--- config.mk ---
export PLATFORM = ihp-sg13g2
export DESIGN_NAME = uart_rx_deserializer
export DESIGN_NICKNAME = d
export VERILOG_FILES = /design/src/rtl/uart_rx_deserializer.sv
export SDC_FILE = /design/constraint.sdc
export NUM_CORES = 1
export LEC_CHECK = 0
export ABC_AREA = 0
export BUFFER_PORTS_ARGS = -buffer_cell sg13g2_buf_1
export CORE_MARGIN = 20
export CORE_UTILIZATION = 64
export CTS_BUF_LIST = sg13g2_buf_4 sg13g2_buf_8
export CTS_CLUSTER_DIAMETER = 100
export DETAILED_ROUTE_END_ITERATION = 6
export HOLD_SLACK_MARGIN = 0.15
export PLACE_DENSITY = 0.9
export SLEW_MARGIN = 15
export SYNTH_ARGS = -nofsm -noshare
export SYNTH_HDL_FRONTEND = slang
export SYNTH_SLANG_ARGS = --single-unit
--- constraint.sdc ---
create_clock -name clk -period 1.65 [get_ports clk]
set_input_delay 0.165 -clock clk [delete_from_list [all_inputs] [get_ports clk]]
set_output_delay 0.165 -clock clk [all_outputs]
set_load 0.01 [all_outputs]
--- src/rtl/uart_rx_deserializer.sv ---
// UART receive framing engine: start/data/stop tracking with mid-bit sampling.
// Delivers good words with a one-cycle valid pulse and flags bad stop bits.
module uart_rx_deserializer #(
   parameter int CLOCKS_PER_BIT = 8,
   parameter int DATA_BITS      = 8
) (
   input  logic                 clk,
   input  logic                 reset,
   input  logic                 serial_in_synced,
   output logic [DATA_BITS-1:0] data_out,
   output logic                 data_valid,
   output logic                 framing_error,
   output logic                 busy
);

   localparam int CW = $clog2(CLOCKS_PER_BIT);
   localparam int BW = $clog2(DATA_BITS + 1);

   localparam logic [CW-1:0] HALF = CW'(CLOCKS_PER_BIT / 2 - 1);
   localparam logic [CW-1:0] FULL = CW'(CLOCKS_PER_BIT - 1);
   localparam logic [BW-1:0] LAST = BW'(DATA_BITS - 1);

   typedef enum logic [2:0] {
      IDLE,
      START,
      DATA,
      STOP,
      BRK
   } state_t;

   state_t               state_q;
   logic [CW-1:0]        clk_cnt_q;
   logic [BW-1:0]        bit_cnt_q;
   logic [DATA_BITS-1:0] shift_q;
   logic [DATA_BITS-1:0] data_q;
   logic                 valid_q;
   logic                 ferr_q;
   logic                 busy_q;

   always_ff @(posedge clk) begin
      if (reset) begin
         state_q   <= IDLE;
         clk_cnt_q <= '0;
         bit_cnt_q <= '0;
         shift_q   <= '0;
         data_q    <= '0;
         valid_q   <= 1'b0;
         ferr_q    <= 1'b0;
         busy_q    <= 1'b0;
      end else begin
         valid_q <= 1'b0;
         ferr_q  <= 1'b0;
         unique case (state_q)
            IDLE: begin
               if (!serial_in_synced) begin
                  state_q   <= START;
                  clk_cnt_q <= '0;
                  busy_q    <= 1'b1;
               end
            end
            START: begin
               if (clk_cnt_q == HALF) begin
                  clk_cnt_q <= '0;
                  bit_cnt_q <= '0;
                  if (!serial_in_synced) begin
                     state_q <= DATA;
                  end else begin
                     state_q <= IDLE;
                     busy_q  <= 1'b0;
                  end
               end else begin
                  clk_cnt_q <= clk_cnt_q + CW'(1);
               end
            end
            DATA: begin
               if (clk_cnt_q == FULL) begin
                  clk_cnt_q <= '0;
                  shift_q   <= {serial_in_synced,
                                shift_q[DATA_BITS-1:1]};
                  bit_cnt_q <= bit_cnt_q + BW'(1);
                  if (bit_cnt_q == LAST) begin
                     state_q <= STOP;
                  end
               end else begin
                  clk_cnt_q <= clk_cnt_q + CW'(1);
               end
            end
            STOP: begin
               if (clk_cnt_q == FULL) begin
                  clk_cnt_q <= '0;
                  if (serial_in_synced) begin
                     data_q  <= shift_q;
                     valid_q <= 1'b1;
                     busy_q  <= 1'b0;
                     state_q <= IDLE;
                  end else begin
                     ferr_q  <= 1'b1;
                     state_q <= BRK;
                  end
               end else begin
                  clk_cnt_q <= clk_cnt_q + CW'(1);
               end
            end
            BRK: begin
               // hold until the line recovers so a stuck-low line cannot re-frame
               if (serial_in_synced) begin
                  state_q <= IDLE;
                  busy_q  <= 1'b0;
               end
            end
            default: begin
               state_q <= IDLE;
               busy_q  <= 1'b0;
            end
         endcase
      end
   end

   assign data_out      = data_q;
   assign data_valid    = valid_q;
   assign framing_error = ferr_q;
   assign busy          = busy_q;

endmodule

==> results of run 1 <==
worst max-delay path by stage:
stage | start | endpoint | cells past startpoint
after floorplan | clk_cnt_q[2]$_SDFFE_PP0P_ | data_out[0]$_SDFFE_PP0P_ | 6
after global placement | state_q[1]$_SDFFE_PP0P_ | bit_cnt_q[3]$_SDFFE_PP0P_ | 5
after detailed placement | state_q[1]$_SDFFE_PP0P_ | bit_cnt_q[3]$_SDFFE_PP0P_ | 5
after CTS | state_q[1]$_SDFFE_PP0P_ | bit_cnt_q[3]$_SDFFE_PP0P_ | 5
after global routing | state_q[1]$_SDFFE_PP0P_ | bit_cnt_q[3]$_SDFFE_PP0P_ | 5
final | state_q[1]$_SDFFE_PP0P_ | bit_cnt_q[3]$_SDFFE_PP0P_ | 5
cells by family (layout without fill, tap and decap cells):
kind of cell	Yosys count	after routing
flip-flops	29	29
AND/OR/NAND/NOR	68	68
XOR/XNOR	1	1
other	1	29
multiplexers	1	1
AO/OA/AOI/OAI	49	49
buffers and inverters	20	47
registers in the layout, indices dropped and copies added (netlist names):
register / cells
bit_cnt_q: 4
busy: 1
clk_cnt_q: 3
data_out: 8
data_valid: 1
framing_error: 1
shift_q: 8
state_q: 3
report_power, final:
part	switching, mW	total, mW	internal (mW)
Combinational	0.0325	0.0494	0.0169
Sequential	0.00519	0.963	0.958
Clock	0.169	0.373	0.204
Total	0.206	1.39	1.18
area by class of cell:
class,count,area share (%)
multi-input combinational,119,35.0
clock inverter,3,0.526
tie,29,6.78
clock buffer,9,4.21
sequential,29,45.8
timing repair buffer,27,6.31
inverter,8,1.40
synthesized netlist by cell type (all sizes together):
cell type	number	area share (%)
a22oi	5	2.0
nand3b	3	1.4
nor4	2	0.80
nand2	26	6.9
nand3	3	0.99
and4	1	0.53
o21ai	16	5.3
nand2b	4	1.3
xnor2	1	0.53
nor3	6	2.0
inv	8	1.6
a21oi	24	8.0
nor2	12	3.4
dfrbpq	29	52
and2	2	0.66
mux2	1	0.66
nor2b	3	0.99
tiehi	1	0.27
a21o	2	0.93
or2	3	0.99
buf	12	6.6
nand4	2	0.80
a221oi	2	1.1
and3	1	0.46
stage by stage:
stage / area (sq um) / std cells / util (%)
floorplan: 2940 / 197 / -
detailed placement: 2960 / 212 / 75.5
finish: 3100 / 224 / 79.2
global placement: 2960 / 212 / 75.5
global route: 3100 / 224 / 79.2
CTS: 3100 / 224 / 79.2
layer usage:
metal	wire length (um)	vias up	GRT usage, %
Metal1	-	681	-
Metal2	2440	590	17.9
Metal3	1910	79	9.53
Metal4	409	0	0.134
Metal5	0	-	0
worst reg2reg max path: cells and delay by family, from the launching register on:
kind	cells	stage delay [ns]
AND/OR/NAND/NOR	3	0.54
flip-flops	1	0.26
buffers and inverters	1	0.20
AO/OA/AOI/OAI	1	0.10
==> summary.md, run 1 <==
The flow ran to the end, and the final reports show no timing, DRC or antenna violations. The area growth from synthesis to layout is 13.4%. The routed layout has 1,350 vias. At the end of the flow, the number of nets in the layout was 226.

Setup slack closes at 0.415 ns. TritonCTS built the clock tree. In the final layout, the multi-input gates occupy 1090 sq um.

The signal on the critical path passes through nand3b_1 > nor2_2 > buf_1 > nand3b_1 > a22oi_1. X dimension of the die: 105 um. Length in cells of the worst reg-to-reg path: 5. The share of cells above drive strength 1 works out to 4.91%.

Data arrives at the worst endpoint at 1.32 ns. Dominant combinational cell family by area after synthesis: simple AND/OR/NAND/NOR gates. DRC violation total after the first TritonRoute iteration: 136.

Clock tree synthesis found a total of 29 sinks. Clock-pin slew was measured on the worst setup and hold paths at 0.04 ns. The run gives 69.9% as the starting density of the core.

The number of antenna violations at the first check in global routing was 0; the post-synthesis simple-gate area fraction was 21.3%. The global placer's final weighted congestion is 0.492, and the transition time at the pin with the least slew margin is 0.249 ns. For the max-slew violation count, the log shows 0. For the total core area, the log shows 3920 sq um. The logs give 0.41 ns for the flop-to-flop setup slack and 169 for the number of standard cells after synthesis. The logs give 0 for the number of hold violations in the final report and 11,100 sq um for the die footprint. The path with the worst hold slack has its endpoint at data_out[4]$_SDFFE_PP0P_. The number of buffers and inverters on the critical path is 1.

Summing the areas of all compound-gate instances in the mapped netlist gives 17.2% of the synthesized area. Derived from the worst setup path, the maximum achievable clock frequency is 810 MHz. On the final layout, the worst clock skew is 0.00519 ns. The run gives 51.9% as the proportion of synthesized chip area in sequential cells. Setup violations remaining at the end of the flow were counted as 0. The logs give 0.442 ns for the worst setup slack after placement and 0 for the number of well-tap cells placed. Average vias per placed instance: 6.03. Setup repair after global routing left no endpoint under its margin. Power spread over the standard cell area amounts to 446 nW/um^2. Counting the fill cells in the layout gives 173. The repair_antennas step left the layout with diodes totalling 0.

The cell depth of the worst min-delay path is 2, and the remaining routing DRC violations is 0. Summed over all layers, the global routing overflow is 0. The warning count from the yosys run is 1. Post-synthesis sequential element count: 29. The category of cells accounting for the largest share of critical-path delay is simple AND/OR/NAND/NOR gates. The H-tree was split into 3 levels.

The tools report the detailed-placement wirelength estimate as 3.63 mm. In the final layout, flip-flops and latches occupy 1420 sq um. The cell area after synthesis is 2740 sq um, and the number of buffers inserted to repair setup after CTS is 0. The worst-path cell with the longest stage delay was sg13g2_dfrbpq_1.

Multiplexer cells account for 0.663% of the synthesized area. Source of the worst register-to-register timing path: state_q[1]$_SDFFE_PP0P_. The via count of the first global-routing pass was 1,351; the clock latency at the later pin of the worst-skew pair was 0.21 ns. The tools report the clock tree root driver cell as sg13g2_buf_4. Buffers inserted to repair hold after CTS numbered 0. No sink is reached through more buffers than the 2 on the longest clock path. The post-detailed-route wirelength per cell works out to 21.2 um. STA classifies the critical path startpoint as a register. The data required time of the critical path is 1.73 ns. The start point of the worst min-delay path was reset. In this design, the stage delay of the slowest critical-path cell is 0.26 ns. The ratio of final minimum period to clock period was 74.9%. The capturing element type of the critical path was a register. The static leakage power was 63.6 nW; the global-route wire length before repair was 7.96 mm. Hold is met by 0.167 ns. Once detail routing completed, the nets flagged for antenna violations numbered 0. Kind of path behind the tightest hold check: primary input to register. Total number of placement rows: 16. The aggregate negative setup slack is 0 ns.

For the number of max-fanout violations in the final report, the log shows 0. The run gives 4 as the count of TritonRoute iterations in the first routing pass. The global-route total usage across every layer was 6.60%; the largest fanout of any net on the critical path was 7. In this run the tightest slew margin relative to its limit is 90.1%. IR analysis of the VDD net gives a maximum drop of 0.00366 V.

Entering global routing, the biggest net connects 9 pins. After Yosys synthesis, XOR and XNOR cells account for 0.530% of the synthesized area. During placement, the flow inserted port buffers numbering 13. Leaving out fill and tap cells, the most frequent cells in the layout are 29 x sg13g2_dfrbpq_1, 29 x sg13g2_tiehi, 27 x sg13g2_buf_1, 26 x sg13g2_nand2_1, 24 x sg13g2_a21oi_1. The total chip power came out at 1.39 mW. The number of distinct library cell variants in the gate-level netlist after synthesis is 29, and the vertical extent of the die is 105 um. In this run the critical register-to-register path is captured at bit_cnt_q[3]$_SDFFE_PP0P_. The most prevalent standard cell on the critical path was sg13g2_nand3b_1.

The final layout contains routed wiring with a total length of 4.75 mm. For the finished layout, the period the worst path requires is 1.24 ns. For the number of violations of the max-capacitance limit, the log shows 0. Counting the buffers created by CTS gives 9. Startpoint-to-endpoint class of the critical path: register to register. The post-CTS resize count is 0, and the mean area per synthesized cell is 16.2 sq um. In this run the count of I/O pins placed on the die edge is 14.
Power figures use the tool's default switching activity.
==> run 2: changes to the inputs <==
CORE_UTILIZATION = 54   (was 64)
PLACE_DENSITY = 0.81   (was 0.9)
clock period = 1.08 ns   (was 1.65 ns; I/O delays follow)
==> run 2 against run 1 <==
Net effect: sequential cell count unchanged; total power increased by 54%; clock skew about the same; worst hold slack improved by 0.016 ns; register-to-register slack lost 0.35 ns; sequential share of layout area is 1.2 points lower; core utilization decreased by 13 points; via count unchanged; global-route usage decreased by 0.82 points; critical path type unchanged; design area up 2.9%.
==> summary.md, run 2 (synthesis results as in run 1) <==
The ratio of final minimum period to clock period is 94.4% (+20 points). The logs give 3.59 mm (-0.90%) for the detailed-placement wirelength estimate and 3 (unchanged) for the H-tree depth. The logs give 0 (unchanged) for the remaining routing DRC violations and 1.17 ns (-0.56 ns) for the data required time of the critical path. Share of cells above drive strength 1: 7.33% (+2.4 points). The tools report the maximum count of clock buffers along a single path as 2 (unchanged). Longest individual stage delay on the worst path: 0.24 ns (-0.02 ns). The transition time at the pin with the least slew margin came out at 0.202 ns (-0.0467 ns). The path class of the tightest hold or removal check is primary input to register.

The DRC violation total after the first TritonRoute iteration was 81 (-40%). The run gives 0.00489 ns (-0.000297 ns) as the clock tree skew after final layout. On the critical path, the stage with the largest delay is an instance of sg13g2_dfrbpq_1. The cell area after layout is 3190 sq um (+2.9%), and the number of violations of the max-capacitance limit is 0 (unchanged). The tools report the die footprint as 12,400 sq um (+11%). Average vias per placed instance: 5.82 (-3.4%). The number of well-tap cells placed was 0 (unchanged); the number of antenna repair diodes was 0 (unchanged).

The max-slew violation count came out at 0 (unchanged). The startpoint-to-endpoint class of the critical path was register to register. The cell-internal power was 1.81 mW (+53%); the net load switching power was 0.326 mW (+58%). Clock tree root driver cell: sg13g2_buf_4. The tools report the highest achievable clock rate as 981 MHz (+21%). The tools report the number of hold violations in the final report as 0 (unchanged). The max-slew headroom at the worst pin was 92.0% (+1.9 points). The logs give 115 nW (+80%) for the static leakage power and 14 (unchanged) for the top-level I/O count. The global-route wire length before repair came out at 7.91 mm (-0.73%). The number of antenna violations at the first check in global routing was 0 (unchanged).

Number of max-fanout violations in the final report: 0 (unchanged). The remaining global-route overflow is 0 (unchanged). The vertical extent of the die is 111 um (+5.5%), and the arrival time reported for the critical path endpoint is 1.11 ns (-0.21 ns). Maximum number of pins on one net before global-route repair: 9 (unchanged). The global placer's final weighted congestion was 0.482 (-2.0%). The starting density of the core was 56.6% (-13 points); the post-detailed-route wirelength per cell was 20.7 um (-2.6%). The tools report the global-route total usage across every layer as 5.77% (-0.82 points). Power density of the placed cells: 668 nW/um^2 (+50%). The switching share of power is 15.3% (+0.41 points), and the logic gate share of total power is 3.9% (+0.3 points). Leaving out fill and tap cells, the most frequent cell in the layout is sg13g2_buf_1.

The largest fanout of any net on the critical path works out to 8 (+1). The number of sinks handled by clock tree synthesis is 29 (unchanged), and the area growth from synthesis to layout is 16.6%. For the clock latency at the later pin of the worst-skew pair, the log shows 0.22 ns (about the same).

The count of TritonRoute iterations in the first routing pass is 4 (unchanged). Traced cell by cell, the critical path runs through nand3b_1 > nor2_2 > buf_4 > nand2_1 > a21oi_1. The run gives 0 (unchanged) as the final setup violation count. The minimum clock period after layout was 1.02 ns (-0.216 ns); the total core area was 4830 sq um (+23%).

For the total number of placement rows, the log shows 18 (+2). For the number of buffers inserted by hold repair at cts, the log shows 0 (unchanged). TritonCTS built the clock tree. The flow ran to the end, and the final reports show no timing, DRC or antenna violations. The via count of the first global-routing pass is 1,302 (-3.6%). STA classifies the critical path startpoint as a register. Placed standard-cell area: 2990 sq um (+1.2%). For the number of nets in the layout, the log shows 234 (+3.5%). The capturing element type of the critical path is a register. The length in cells of the worst reg-to-reg path is 5 (unchanged), and the number of antenna-violating nets in the routed design is 0 (unchanged).

Sequential share of power: 68.9% (-0.6 points). The cell depth of the worst min-delay path came out at 3 (+1). The x dimension of the die is 111 um (+5.5%), and the flop-to-flop setup slack is 0.06 ns (-0.35 ns). The total chip power was 2.13 mW (+54%). For the largest vdd supply drop, the log shows 0.00974 V (+170%). The final wirelength is 4.80 mm (+0.90%), and the clock input transition at the sequential cells of the worst setup and hold paths is 0.04 ns (about the same).

Leaving out fill and tap cells, the most frequent cells in the layout are 31 x sg13g2_buf_1, 29 x sg13g2_tiehi, 28 x sg13g2_dfrbpq_1, 26 x sg13g2_nand2_1, 24 x sg13g2_a21oi_1. The CTS buffer count is 9 (unchanged). The clock share of power was 27.2% (+0.3 points); the number of buffers inserted by port buffering was 13 (unchanged).

The tools report the via total after detailed routing as 1,350 (unchanged).
==> run 2: critical path: cells and delay by family (launching register included) <==
family	cells	cell delay, ns
AND/OR/NAND/NOR	3	0.41
AO/OA/AOI/OAI	1	0.08
buffers and inverters	1	0.15
flip-flops	1	0.24
==> run 2: repair_timing <==
item                       4_1_cts  5_1_grt
setup buffers                    0        4
setup endpoints to repair        0       18
gates resized for setup          0        4
==> run 2: layout make-up <==
cell class                 count  area, sq um
timing repair buffer          35          281
sequential                    29         1420
tie                           29          210
clock buffer                   9          131
multi-input combinational    119         1090
clock inverter                 3         16.3
fill                         246         1640
inverter                       8         43.5
==> run 2: power groups by stage <==
stage / Clock [mW] / Sequential [mW] / Combinational [mW]
after global placement: 0 / 1.48 / 0.0770
after CTS: 0.592 / 1.47 / 0.0796
final: 0.580 / 1.47 / 0.0838
after detailed placement: 0 / 1.48 / 0.0794
after floorplan: 0 / 1.49 / 0.0581
after global routing: 0.638 / 1.47 / 0.0938
==> run 2: layer usage <==
layer	vias up	routed length (um)	global-route usage (%)
Metal5	-	0	0
Metal3	50	1840	7.62
Metal2	605	2750	16.6
Metal4	0	206	0.0786
Metal1	695	-	-
==> run 2: worst paths after layout <==
kind	startpoint	end
hold / removal	reset	state_q[0]$_SDFFE_PP0P_
setup / recovery	clk_cnt_q[2]$_SDFFE_PP0P_	shift_q[3]$_SDFFE_PP0P_
hold reg to reg	shift_q[0]$_SDFFE_PP0P_	shift_q[0]$_SDFFE_PP0P_
setup reg to reg	clk_cnt_q[2]$_SDFFE_PP0P_	shift_q[3]$_SDFFE_PP0P_
==> run 2: through the flow <==
| stage | hold slack (ns) | TNS, ns | utilization [%] | setup WS (ns) | std cells |
|---|---|---|---|---|---|
| after floorplan | 0.273 | 0 | - | 0.198 | 197 |
| after global placement | 0.288 | 0 | 61.9 | 0.0793 | 216 |
| after detailed placement | 0.296 | 0 | 61.9 | 0.0319 | 216 |
| after CTS | 0.181 | 0 | 65.0 | 0.0117 | 228 |
| after global routing | 0.198 | -0.0242 | 66.1 | -0.0169 | 232 |
| final | 0.183 | 0 | 66.1 | 0.0604 | 232 |
==> run 3: changes to the inputs <==
ABC_AREA = 1   (was 0)
CTS_BUF_LIST = sg13g2_buf_8   (was sg13g2_buf_4 sg13g2_buf_8)
==> run 3 against run 2 <==
Net effect: global-route usage fell by 0.55 points; highest routed layer unchanged; final cell count rose by 2.6%; core utilization rose by 8.7 points; largest cell class unchanged; largest power group unchanged; critical path depth rose by 3.
==> summary.md, run 3 <==
TritonCTS built the clock tree. The share of cells above drive strength 1 was 14.7% (+7.4 points). The post-synthesis sequential element count came out at 29 (unchanged). The number of buffers and inverters on the critical path is 2 (+1), and the max-slew headroom at the worst pin is 91.5% (-0.48 points).

The number of buffers inserted by port buffering was 13 (unchanged). Compared with the post-synthesis result, the final layout area differs by 28.2%. The logs give 0 (unchanged) for the number of antenna violations at the first check in global routing and 0 (unchanged) for the max-slew violation count. Largest vdd supply drop: 0.00944 V (-3.1%). The number of max-fanout violations in the final report is 0 (unchanged), and the largest fanout of any net on the critical path is 5 (-3).

In this run the worst hold path is classified as primary input to register. The logs give 6.85 mm (-13%) for the global-route wire length before repair and 1.07 ns (-0.04 ns) for the arrival time reported for the critical path endpoint. The run finished with clean final reports. The logs give 3.26 mW (+53%) for the total chip power and 5 (+1) for the count of TritonRoute iterations in the first routing pass. The warning count from the yosys run is 1 (unchanged).

For the total number of placement rows, the log shows 17 (-1). The starting density of the core came out at 58.3% (+1.6 points). For the clock latency at the later pin of the worst-skew pair, the log shows 0.16 ns (-0.06 ns). CTS placed an instance of sg13g2_buf_8 at the clock tree root.

The vertical extent of the die was 109 um (-2.2%). CTS buffer count: 9 (unchanged). The worst-path cell with the longest stage delay was sg13g2_dfrbpq_2. Leaving out fill and tap cells, the most frequent cell in the layout is sg13g2_tiehi. The static leakage power is 88.8 nW (-23%). The longest individual stage delay on the worst path came out at 0.19 ns (-0.05 ns). The startpoint identified for the worst hold timing path is reset. The critical path starts at clk_cnt_q[0]$_SDFFE_PP0P_.

The tools report the top-level I/O count as 14 (unchanged). The detailed-placement wirelength estimate is 3.07 mm (-15%). The remaining routing DRC violations came out at 0 (unchanged). The DRC violation total after the first TritonRoute iteration is 76 (-6.2%), and the ratio of final minimum period to clock period is 94.9% (+0.47 points).

The tools report the maximum count of clock buffers along a single path as 2 (unchanged). The via count of the first global-routing pass was 1,216 (-6.6%); the clock input transition at the sequential cells of the worst setup and hold paths was 0.02 ns (-0.02 ns). The tools report the global placer's final weighted congestion as 0.499 (+3.6%).

The tools report the H-tree depth as 3 (unchanged). Ranked by instance count, the synthesized netlist is headed by 29 x sg13g2_dfrbpq_1, 24 x sg13g2_a21oi_1, 24 x sg13g2_inv_1, 20 x sg13g2_o21ai_1, 19 x sg13g2_nand2_1. The run gives 74.7% (+8.7 points) as the utilization after layout. The run gives 20 (-31%) as the number of distinct library cell variants in the gate-level netlist after synthesis. Startpoint-to-endpoint class of the critical path: register to register. For the total core area, the log shows 4380 sq um (-9.4%).

Cell area after synthesis: 2550 sq um (-6.8%). The proportion of synthesized chip area in sequential cells was 55.7% (+3.8 points). The post-detailed-route wirelength per cell came out at 18.1 um (-12%).

The category of cells accounting for the largest share of critical-path delay is simple AND/OR/NAND/NOR gates. The mean area per synthesized cell was 15.1 sq um (-6.8%). STA classifies the critical path startpoint as a register.

In the post-synthesis netlist, the biggest area contributors are sg13g2_dfrbpq_1 56%, sg13g2_a21oi_1 8.5%, sg13g2_o21ai_1 7.1%, sg13g2_nand2_1 5.4%, sg13g2_inv_1 5.1%. Leading register cell type out of synthesis: sg13g2_dfrbpq_1. Data required time of the critical path: 1.12 ns (-0.05 ns). Number of antenna repair diodes: 0 (unchanged). The tools report the highest achievable clock rate as 976 MHz (-0.49%).

The tools report the global-route total usage across every layer as 5.22% (-0.55 points). In the layout the commonest cells are 29 x sg13g2_tiehi, 27 x sg13g2_buf_1, 26 x sg13g2_inv_1, 24 x sg13g2_a21oi_1, 24 x sg13g2_dfrbpq_1. The transition time at the pin with the least slew margin is 0.214 ns (+0.0120 ns), and the die footprint is 11,800 sq um (-4.4%). For the number of buffers inserted by hold repair at cts, the log shows 0 (unchanged). Via total after detailed routing: 1,285 (-4.8%).

Final wirelength: 4.31 mm (-10%). The logs give 0 (unchanged) for the remaining global-route overflow and 0.00306 ns (-0.00183 ns) for the clock tree skew after final layout. The maximum number of pins on one net before global-route repair was 9 (unchanged).

sg13g2_dfrbpq_1 is the most common cell in the netlist. The final setup violation count is 0 (unchanged), and the portion of synthesized cell area occupied by the leading cell type is 55.7% (+3.8 points). Flop-to-flop setup slack: 0.06 ns (about the same). The number of nets in the layout is 240 (+2.6%). The minimum clock period after layout works out to 1.02 ns (+0.00505 ns). Source of the worst register-to-register timing path: clk_cnt_q[0]$_SDFFE_PP0P_. The number of sinks handled by clock tree synthesis was 29 (unchanged); the number of well-tap cells placed was 0 (unchanged). Counting stages on the worst path, the most repeated cell is sg13g2_nor2_1. Top cell type by total area after synthesis: sg13g2_dfrbpq_1.

Number of violations of the max-capacitance limit: 0 (unchanged). The average vias per placed instance works out to 5.40 (-7.2%). For the number of standard cells after synthesis, the log shows 169 (unchanged). The number of antenna-violating nets in the routed design was 0 (unchanged). Number of hold violations in the final report: 0 (unchanged). The x dimension of the die is 109 um (-2.2%). Traced cell by cell, the critical path runs through nand3_1 > buf_4 > buf_1 > nand2_1 > nor2b_2 > and2_1 > nor2_1 > nor2_1. The worst setup path is captured at a register.

Setup repair after global routing could not meet its margin everywhere. Power density of the placed cells: 995 nW/um^2 (+49%).
## run 3: tightest hold or removal path, cell delays in order
cell and delay [ns]:
sg13g2_buf_1 0.06, sg13g2_buf_1 0.13, sg13g2_a21oi_1 0.05
## run 3: path summary, 6_finish.rpt
path	end	cells past startpoint
worst max-delay path	state_q[1]$_SDFFE_PP0P_	8
worst min-delay path	state_q[0]$_SDFFE_PP0P_	3
worst max register to register	state_q[1]$_SDFFE_PP0P_	8
worst min register to register	data_out[0]$_SDFFE_PP0P_	2
## run 3: cell type report
class,instances,area (sq um)
inverter,25,143
timing repair buffer,34,294
tie,29,210
clock inverter,3,16.3
multi-input combinational,109,967
sequential,29,1430
fill,196,1110
clock buffer,9,212
## run 3: kinds of logic (layout without fill, tap and decap cells)
group | Yosys count | in the layout | share of synthesized area [%]
other | 1 | 29 | 0.284
flip-flops | 29 | 29 | 55.7
AND/OR/NAND/NOR | 64 | 64 | 20.7
buffers and inverters | 30 | 71 | 7.18
AO/OA/AOI/OAI | 45 | 45 | 16.2
## run 3: metal layers
| metal | part of all wire [%] | routed length, um | track usage (%) | up-vias |
|---|---|---|---|---|
| Metal1 | - | - | - | 682 |
| Metal2 | 54 | 2320 | 14.1 | 551 |
| Metal3 | 40 | 1710 | 7.38 | 52 |
| Metal4 | 6.6 | 285 | 0.322 | 0 |
| Metal5 | 0 | 0 | 0 | - |
## run 3: power breakdown
group / switching, mW / total [mW] / internal (mW)
Combinational: 0.415 / 0.661 / 0.246
Clock: 0.311 / 0.929 / 0.618
Sequential: 0.0736 / 1.67 / 1.59
Total: 0.800 / 3.26 / 2.46
## run 3: per-stage QoR
stage / setup WS, ns / hold WS, ns / cell area (sq um) / TNS, ns / instances
2_1_floorplan: 0.0680 / 0.161 / 2760 / 0 / 197
3_3_place_gp: 0.0313 / 0.274 / 2940 / 0 / 219
3_5_place_dp: -0.0200 / 0.280 / 2940 / -0.0534 / 219
4_1_cts: 0.0168 / 0.228 / 3190 / 0 / 232
5_1_grt: -0.00844 / 0.243 / 3270 / -0.0156 / 238
6_report: 0.0553 / 0.232 / 3270 / 0 / 238
## run 3: what timing repair did
item,CTS,global route
hold endpoints to repair,0,0
resized for setup,0,14
setup buffers,1,6
cloned,0,0
pin swaps,1,3
endpoints found under the setup margin,9,22
